[src/rtl/hwpe_stream_package.sv]
// Shared types for the side-channel TCDM stream source: control bundle,
// status flags and the source FSM encoding.
package hwpe_stream_package;

  // Length width of the control bundle; the source's CNT_WIDTH must match it.
  localparam int unsigned SIDECH_CNT_WIDTH = 16;

  typedef struct packed {
    logic [31:0]                 base_addr;
    logic [31:0]                 stride;
    logic [SIDECH_CNT_WIDTH-1:0] len;
  } ctrl_source_tcdm_t;

  typedef struct packed {
    logic busy;
    logic done;
  } flags_source_tcdm_t;

  typedef enum logic [1:0] {
    SRC_IDLE  = 2'd0,
    SRC_ISSUE = 2'd1,
    SRC_DRAIN = 2'd2,
    SRC_DONE  = 2'd3
  } source_state_e;

  function automatic logic [31:0] addr_step(input logic [31:0] addr,
                                            input logic [31:0] stride);
    return addr + stride;
  endfunction

endpackage

[src/rtl/hwpe_stream_addressgen_linear.sv]
// Linear address generator: word address accumulator, request index and
// the flag marking the final request of a transfer.
module hwpe_stream_addressgen_linear
  import hwpe_stream_package::*;
#(
  parameter int unsigned CNT_WIDTH = SIDECH_CNT_WIDTH
) (
  input  logic                 clk_i,
  input  logic                 rst_ni,
  input  logic                 clear_i,
  input  logic                 load_i,
  input  logic [31:0]          base_addr_i,
  input  logic [31:0]          stride_i,
  input  logic [CNT_WIDTH-1:0] len_i,
  input  logic                 step_i,
  output logic [31:0]          addr_o,
  output logic                 last_o
);

  logic [31:0]          r_addr;
  logic [31:0]          r_stride;
  logic [CNT_WIDTH-1:0] r_len;
  logic [CNT_WIDTH-1:0] r_idx;

  always_ff @(posedge clk_i or negedge rst_ni) begin
    if (!rst_ni) begin
      r_addr   <= '0;
      r_stride <= '0;
      r_len    <= '0;
      r_idx    <= '0;
    end else if (clear_i) begin
      r_addr   <= '0;
      r_stride <= '0;
      r_len    <= '0;
      r_idx    <= '0;
    end else if (load_i) begin
      r_addr   <= base_addr_i;
      r_stride <= stride_i;
      r_len    <= len_i;
      r_idx    <= '0;
    end else if (step_i) begin
      r_addr   <= addr_step(r_addr, r_stride);
      r_idx    <= r_idx + 1'b1;
    end
  end

  assign addr_o = r_addr;
  assign last_o = (r_idx == r_len - 1'b1);

endmodule

[src/rtl/hwpe_stream_source_tcdm_sidech.sv]
// Strided load source: issues tagged TCDM reads toward the side-channel
// FIFO and forwards the returned words as a stream with a last flag.
module hwpe_stream_source_tcdm_sidech
  import hwpe_stream_package::*;
#(
  parameter int unsigned CNT_WIDTH       = SIDECH_CNT_WIDTH,
  parameter int unsigned MAX_OUTSTANDING = 8
) (
  input  logic                 clk_i,
  input  logic                 rst_ni,
  input  logic                 clear_i,
  input  logic                 start_i,
  input  logic [31:0]          base_addr_i,
  input  logic [31:0]          stride_i,
  input  logic [CNT_WIDTH-1:0] len_i,
  output logic                 busy_o,
  output logic                 done_o,
  output logic                 tcdm_req_o,
  input  logic                 tcdm_gnt_i,
  output logic [31:0]          tcdm_add_o,
  output logic                 tcdm_wen_o,
  output logic [3:0]           tcdm_be_o,
  output logic [31:0]          tcdm_data_o,
  input  logic [31:0]          tcdm_r_data_i,
  input  logic                 tcdm_r_valid_i,
  output logic                 sidech_o,
  input  logic                 sidech_i,
  output logic                 ready_o,
  output logic                 stream_valid_o,
  input  logic                 stream_ready_i,
  output logic [31:0]          stream_data_o,
  output logic [3:0]           stream_strb_o,
  output logic                 last_o
);

  localparam int unsigned OUT_W = $clog2(MAX_OUTSTANDING + 1);

  source_state_e      r_state;
  source_state_e      w_state_next;
  logic [OUT_W-1:0]   r_outstanding;
  logic [OUT_W-1:0]   w_outstanding_next;
  ctrl_source_tcdm_t  w_ctrl;
  flags_source_tcdm_t w_flags;
  logic               w_load;
  logic               w_req;
  logic               w_issue;
  logic               w_consume;
  logic               w_last_hs;
  logic               w_gen_last;
  logic [31:0]        w_addr;

  assign w_ctrl.base_addr = base_addr_i;
  assign w_ctrl.stride    = stride_i;
  assign w_ctrl.len       = len_i;

  assign w_req     = (r_state == SRC_ISSUE) && (r_outstanding < OUT_W'(MAX_OUTSTANDING));
  assign w_issue   = w_req & tcdm_gnt_i;
  assign w_consume = tcdm_r_valid_i & stream_ready_i;
  assign w_last_hs = w_consume & sidech_i;

  hwpe_stream_addressgen_linear #(
    .CNT_WIDTH (CNT_WIDTH)
  ) i_addressgen (
    .clk_i       (clk_i),
    .rst_ni      (rst_ni),
    .clear_i     (clear_i),
    .load_i      (w_load),
    .base_addr_i (w_ctrl.base_addr),
    .stride_i    (w_ctrl.stride),
    .len_i       (w_ctrl.len),
    .step_i      (w_issue),
    .addr_o      (w_addr),
    .last_o      (w_gen_last)
  );

  always_comb begin
    w_state_next = r_state;
    w_load       = 1'b0;
    case (r_state)
      SRC_IDLE: begin
        if (start_i) begin
          if (w_ctrl.len != '0) begin
            w_load       = 1'b1;
            w_state_next = SRC_ISSUE;
          end else begin
            w_state_next = SRC_DONE;
          end
        end
      end
      SRC_ISSUE: begin
        if (w_issue && w_gen_last) w_state_next = SRC_DRAIN;
      end
      SRC_DRAIN: begin
        if (w_last_hs) w_state_next = SRC_DONE;
      end
      SRC_DONE: begin
        w_state_next = SRC_IDLE;
      end
      default: begin
        w_state_next = SRC_IDLE;
      end
    endcase
  end

  always_ff @(posedge clk_i or negedge rst_ni) begin
    if (!rst_ni) begin
      r_state <= SRC_IDLE;
    end else if (clear_i) begin
      r_state <= SRC_IDLE;
    end else begin
      r_state <= w_state_next;
    end
  end

  // A grant and a consumed response in the same cycle cancel out.
  always_comb begin
    w_outstanding_next = r_outstanding;
    if (w_issue && !w_consume) begin
      w_outstanding_next = r_outstanding + OUT_W'(1);
    end else if (!w_issue && w_consume && (r_outstanding != '0)) begin
      w_outstanding_next = r_outstanding - OUT_W'(1);
    end
  end

  always_ff @(posedge clk_i or negedge rst_ni) begin
    if (!rst_ni) begin
      r_outstanding <= '0;
    end else if (clear_i) begin
      r_outstanding <= '0;
    end else begin
      r_outstanding <= w_outstanding_next;
    end
  end

  assign w_flags.busy = (r_state != SRC_IDLE);
  assign w_flags.done = (r_state == SRC_DONE);
  assign busy_o       = w_flags.busy;
  assign done_o       = w_flags.done;

  assign tcdm_req_o  = w_req;
  assign tcdm_add_o  = w_addr;
  assign tcdm_wen_o  = 1'b1;
  assign tcdm_be_o   = '1;
  assign tcdm_data_o = '0;
  assign sidech_o    = (r_state == SRC_ISSUE) & w_gen_last;

  // Response path is purely combinational: FIFO output straight to stream.
  assign stream_valid_o = tcdm_r_valid_i;
  assign stream_data_o  = tcdm_r_data_i;
  assign stream_strb_o  = '1;
  assign ready_o        = stream_ready_i;
  assign last_o         = sidech_i & tcdm_r_valid_i;

  a_out_bound : assert property (@(posedge clk_i) disable iff (!rst_ni)
    r_outstanding <= OUT_W'(MAX_OUTSTANDING));

  a_out_underflow : assert property (@(posedge clk_i) disable iff (!rst_ni || clear_i)
    w_consume |-> (r_outstanding != '0));

  a_last_in_drain : assert property (@(posedge clk_i) disable iff (!rst_ni || clear_i)
    (last_o && stream_ready_i) |-> (r_state == SRC_DRAIN));

endmodule

[config.mk]
export PLATFORM = ihp-sg13g2
export DESIGN_NAME = hwpe_stream_source_tcdm_sidech
export DESIGN_NICKNAME = d
export VERILOG_FILES = /design/src/rtl/hwpe_stream_package.sv /design/src/rtl/hwpe_stream_addressgen_linear.sv /design/src/rtl/hwpe_stream_source_tcdm_sidech.sv
export SDC_FILE = /design/constraint.sdc
export NUM_CORES = 1
export LEC_CHECK = 0
export BUFFER_PORTS_ARGS = -buffer_cell sg13g2_buf_2
export CAP_MARGIN = 20
export CORE_MARGIN = 17
export CORE_UTILIZATION = 45
export CTS_CLUSTER_DIAMETER = 50
export DETAILED_ROUTE_END_ITERATION = 6
export PLACE_DENSITY_LB_ADDON = 0.3
export SLEW_MARGIN = 20
export SYNTH_ARGS = -nofsm -noshare
export SYNTH_HDL_FRONTEND = slang
export SYNTH_SLANG_ARGS = --single-unit
[constraint.sdc]
create_clock -name clk_i -period 2.7 [get_ports clk_i]
set_input_delay 0.81 -clock clk_i [delete_from_list [all_inputs] [get_ports clk_i]]
set_output_delay 0.81 -clock clk_i [all_outputs]
set_load 0.01 [all_outputs]
# Yosys cells after proc, flatten, opt, wreduce, memory -nomap -nowiden
# Cells that the tools add are included.
word_totals:
  elab_cells: 61
  register_bits: 102
  in_bits: 120
  out_inout_bits: 112
classes:
  n_mux: 22
  reduce_logical: 15
  eq_ne: 7
  bitwise: 5
  add_sub_neg: 5
  order_cmp: 1
ops:
  columns: ["cell", "count"]
  rows:
  - ["$mux W32", 5]
  - ["$mux W16", 5]
  - ["$add A32 B32 Y32", 1]
  - ["$add A16 B1 Y16 const B", 1]
  - ["$eq A16 B16 Y1", 1]
  - ["$reduce_bool A16 Y1", 1]
  - ["$sub A16 B1 Y16 const B", 1]
  - ["$mux W4", 3]
  - ["$mux W2", 5]
  - ["$pmux W2 S4", 1]
  - ["$ne A3 B3 Y1 const B", 2]
  - ["$reduce_bool A3 Y1", 2]
  - ["$and A1 B1 Y1", 5]
  - ["$logic_and A1 B1 Y1", 5]
  - ["$add A4 B1 Y4 const B", 1]
  - ["$eq A2 B2 Y1 const B", 2]
  - ["$lt A4 B4 Y1 const B", 1]
  - ["$reduce_bool A2 Y1", 2]
  - ["$reduce_bool A4 Y1", 1]
  - ["$sub A4 B1 Y4 const B", 1]
  - ["$mux W1", 3]
  - ["$ne A3 B2 Y1 const B", 1]
  - ["$reduce_and A3 Y1", 1]
  - ["$eq A2 B1 Y1 const B", 1]
  - ["other kinds (2)", 3]

# Longest topological paths before layout
logic_depth:
  ltp_word: 9
  mapped_depth: 15
  mapped_depth_nobuf: 12

# Hierarchy
# A second synthesis with hierarchy kept.
hier_totals:
  hier_cells: 1022
  area_unflattened_um2: 13662.0
modules_own_cells:
  columns: ["mod", "seq_area_each_um2", "cells_per_inst", "area_per_inst_um2", "instances"]
  rows:
  - ["hwpe_stream_addressgen_linear", 4702.9, 883, 12261.4, 1]
  - ["hwpe_stream_source_tcdm_sidech", 293.9, 139, 1400.6, 1]

# Worst setup path after synthesis
# OpenSTA, ideal clock, no wires.
synth_timing:
  kind: "reg2out"
  from: "register i_addressgen.r_len[1]"
  to: "output port sidech_o"
  stages_incl_launch_ff: 11
  setup_slack_ns: 0.340
  required_ns: 1.890
  t_arrival_ns: 1.550
  n_path_buf: 1
  cell_sequence: "dfrbpq_1 -> nor3_2 -> and4_1 -> nand2b_1 -> or3_1 -> buf_1 -> nor3_1 -> nor2b_1 -> mux2_1 -> a22oi_1 -> nor4_1"
synth_between:
  elab_chain_len: 3
synth_lines:
  columns: ["item", "line_no", "source"]
  rows:
  - ["from (decl)", "hwpe_stream_addressgen_linear.sv:22", "logic [CNT_WIDTH-1:0] r_len;"]
  - ["from (signal assigned)", "hwpe_stream_addressgen_linear.sv:39", "r_len <= len_i;"]
  - ["$sub A16 B1 Y16", "hwpe_stream_addressgen_linear.sv:48", "assign last_o = (r_idx == r_len - 1'b1);"]
  - ["$eq A16 B16 Y1", "hwpe_stream_addressgen_linear.sv:48", null]
  - ["$and A1 B1 Y1", "hwpe_stream_source_tcdm_sidech.sv:145", "assign sidech_o = (r_state == SRC_ISSUE) & w_gen_last;"]
  - ["to (decl)", "hwpe_stream_source_tcdm_sidech.sv:26", "output logic sidech_o,"]
# No other way between the ends.

# Worst setup path after layout
# Ends and elaborated chain as after synthesis.

==> reports/metrics.yaml <==
power:
  pwr-share-comb_pct: 27.4
  intPower_mw: 4.05
  finalPower_mw: 5.61
  netSwitchingFraction_pct: 27.8
  power.switching_mw: 1.56
  max-vdd-ir-drop_mv: 5.72
  powerDensity_mw_per_mm2: 370
  p_leak_nw: 975
  seqPwrFrac_pct: 48.4
  clockPowerShare_pct: 24.1
floorplanning:
  ios: 232
  coreArea_sq_mm: 0.0297
  die_area_sq_mm: 0.0437
  num_rows: 45
  die_w_um: 209
  initial_core_util_pct: 46.4
  die_h_um: 209
  nWellTaps: 0
logic_synthesis:
  synth_top_area_cell: "dfrbpq_1"
  synth_seq_area_share_pct: 36.2
  synth_common_cells: "nand2_1, buf_1, dfrbpq_1, a21oi_1, nor2_1"
  ys.flop_type: "dfrbpq_1"
  yosys.area.top_type_share_pct: 36.2
  ys_types: 40
  synth-seq-cells: 102
  synthCells: 1016
  syn_area_sq_mm: 0.0138
  synth.area.top_cells: "dfrbpq_1, nand2_1, buf_1"
  synth_area_per_cell_sq_um: 13.6
  yosysMostFrequentCell: "nand2_1"
  ys_warn_count: 1
critical_path:
  path_max_fanout: 5
  arrival_ns: 1.84
  crit_path_end_kind: "output port"
  worstPathCellList: "nor3_2, and4_1, nand2b_1, or3_1, nor3_2, nor2b_2, mux2_1, a22oi_1, nor4_2, buf_2"
  slowest_stage: "dfrbpq_2"
  crit_family: "simple AND/OR/NAND/NOR gates"
  cp.buffers_inverters: 1
  crit_required_ns: 1.89
  startpoint_type: "flop"
  slowest_delay_ns: 0.20
  cpMostUsedCell: "nor3_2"
  crit_type: "flop to output port"
detailed_routing:
  ant_nets: 0
  vias_per_cell: 5.77
  vias: 6534
  drcViolationCount: 0
  routed_wl_mm: 27.7
  avgRoutedWirePerCell_um: 24.4
  drtIter0Drc: 342
  firstDrtPassIters: 4
sta:
  hold_viol: 0
  fin_skew_ns: 0.00403
  drv_slew: 0
  fmax_mhz: 377
  fin_crit_sh_pct: 98.3
  setup_tns_ns: 0
  drv_fanout: 1
  setup_viol: 0
  slew_headroom_pct: 84.4
  rsz0062_at_grt: "yes"
  min_period_ns: 2.65
  worstMarginPinSlew_ns: 0.392
run:
  maxCapViolCount: 0
clock_tree:
  cts_max_level: 4
  ctsHoldBuffers: 0
  numCtsBuffers: 17
  cts_tree: "built"
  clk_path_buf_depth: 2
  worstSkewPairLatency_ns: 0.30
  clock_sinks: 102
  path_clk_slew_ns: 0.03
  cts-root-buf: "buf_8"
grt:
  grt_pass1_wl_mm: 42.8
  antenna_found_initial: 0
  grt_max_degree: 17
  overflow: 0
  grt_pass1_vias: 6599
  grt.total_usage_pct: 8.28
placed_design:
  place_inst: 1091
  dp_hpwl_mm: 22.3
  place_area_sq_mm: 0.0142
  gp_congestion: 0.557
  io_buffers: 126
layout:
  fin_nets: 1245
  area.growth.synth_to_final_pct: 9.86
  fin_area_sq_mm: 0.0152
  finalNonFillerCells: 1133
  diodes: 0
  final_util_pct: 51.0
  drive_gt1_share_pct: 15.5
run_status:
  violations: "max-fanout violations"
  status: "finished with violations"
min_path:
  hold_path.class: "flop to flop"
sequential cells by signal, summed over array words and instances, names as in the netlist:
| register | count |
|---|---|
| r_outstanding | 4 |
| i_addressgen.r_stride | 32 |
| r_state | 2 |
| i_addressgen.r_idx | 16 |
| i_addressgen.addr_o | 32 |
| i_addressgen.r_len | 16 |
worst paths after layout:
kind | from | to | slack [ns] | cells past startpoint
max in group asynchronous | rst_ni | i_addressgen.r_idx[11]$_DFFE_PN0P_ | 1.35 | 4
max | i_addressgen.r_len[1]$_DFFE_PN0P_ | sidech_o | 0.05 | 10
min in group asynchronous | rst_ni | i_addressgen.addr_o[24]$_DFFE_PN0P_ | 0.79 | 1
min | i_addressgen.r_stride[31]$_DFFE_PN0P_ | i_addressgen.r_stride[31]$_DFFE_PN0P_ | 0.30 | 2
min reg2reg | i_addressgen.r_stride[31]$_DFFE_PN0P_ | i_addressgen.r_stride[31]$_DFFE_PN0P_ | 0.30 | 2
max reg2reg | i_addressgen.addr_o[4]$_DFFE_PN0P_ | i_addressgen.addr_o[29]$_DFFE_PN0P_ | 0.27 | 12
power by group through the flow:
stage	clock, mW	sequential, mW	combinational, mW
final	1.36	2.72	1.54
after CTS	1.39	2.72	1.51
after floorplan	0	2.61	1.28
after detailed placement	0	2.73	1.48
after global placement	0	2.73	1.47
after global routing	1.44	2.76	1.72
layout by cell type, fill, tap and decap left out, types with 3 or more instances in the layout:
| cell | count |
|---|---|
| a21o_1 | 9 |
| a21oi_1 | 89 |
| a221oi_1 | 12 |
| a22oi_1 | 14 |
| and2_1 | 22 |
| and3_1 | 5 |
| and4_1 | 6 |
| buf_1 | 81 |
| buf_16 | 16 |
| buf_2 | 132 |
| buf_4 | 3 |
| buf_8 | 4 |
| dfrbpq_1 | 99 |
| dfrbpq_2 | 3 |
| inv_1 | 32 |
| mux2_1 | 6 |
| nand2_1 | 158 |
| nand2b_1 | 11 |
| nand3_1 | 32 |
| nand3b_1 | 9 |
| nand4_1 | 15 |
| nor2_1 | 88 |
| nor2_2 | 4 |
| nor2b_1 | 15 |
| nor3_1 | 37 |
| nor3_2 | 4 |
| nor4_1 | 18 |
| nor4_2 | 3 |
| o21ai_1 | 47 |
| or2_1 | 14 |
| or3_1 | 6 |
| or4_1 | 3 |
| tiehi | 9 |
| tielo | 32 |
| xnor2_1 | 58 |
| xor2_1 | 30 |
repair_timing:
action                                 CTS  global route
pin swaps                                4             8
setup endpoints to repair                1             1
setup buffers                            3            12
endpoints found under the hold margin    0             0
gates resized for setup                  5             4
logic make-up after synthesis:
family	synth area share (%)
simple gates	28.4
mux	0.789
xor+xnor	9.25
buf+inv	13.0
other cells	0.105
compound gates	12.2
flops	36.2
stage by stage:
stage	setup WS, ns	hold slack (ns)
6_report	0.0454	0.297
3_5_place_dp	0.129	0.293
3_3_place_gp	0.191	0.291
4_1_cts	0.00100	0.302
2_1_floorplan	0.340	0.278
5_1_grt	-0.0933	0.319
routing by layer:
metal   track usage (%)  wire length [um]  vias up
Metal2             21.1             15100     2875
Metal4           0.0301               469        0
Metal1                -                 -     3566
Metal3             12.9             12100       93
Metal5                0                 0        -
worst reg2reg max path: stages (launching register included):
cell and delay (ns):
dfrbpq_1 0.26, o21ai_1 0.11, a22oi_1 0.10, nand4_1 0.17
a221oi_1 0.32, a221oi_1 0.19, a221oi_1 0.35, nor2_2 0.11
o21ai_1 0.22, a221oi_1 0.10, nor4_2 0.18, xor2_1 0.13
a21oi_1 0.07
cell type report:
| class | instances | area, sq um |
|---|---|---|
| flip-flops and latches | 102 | 5000 |
| multi-input cells | 721 | 7030 |
| fillers | 1776 | 14600 |
| clock buffers | 17 | 749 |
| repair buffers | 219 | 1900 |
| tie cells | 41 | 298 |
| inverters | 23 | 127 |
| clock inverters | 10 | 54.4 |
(Power assumes the default switching activity.)
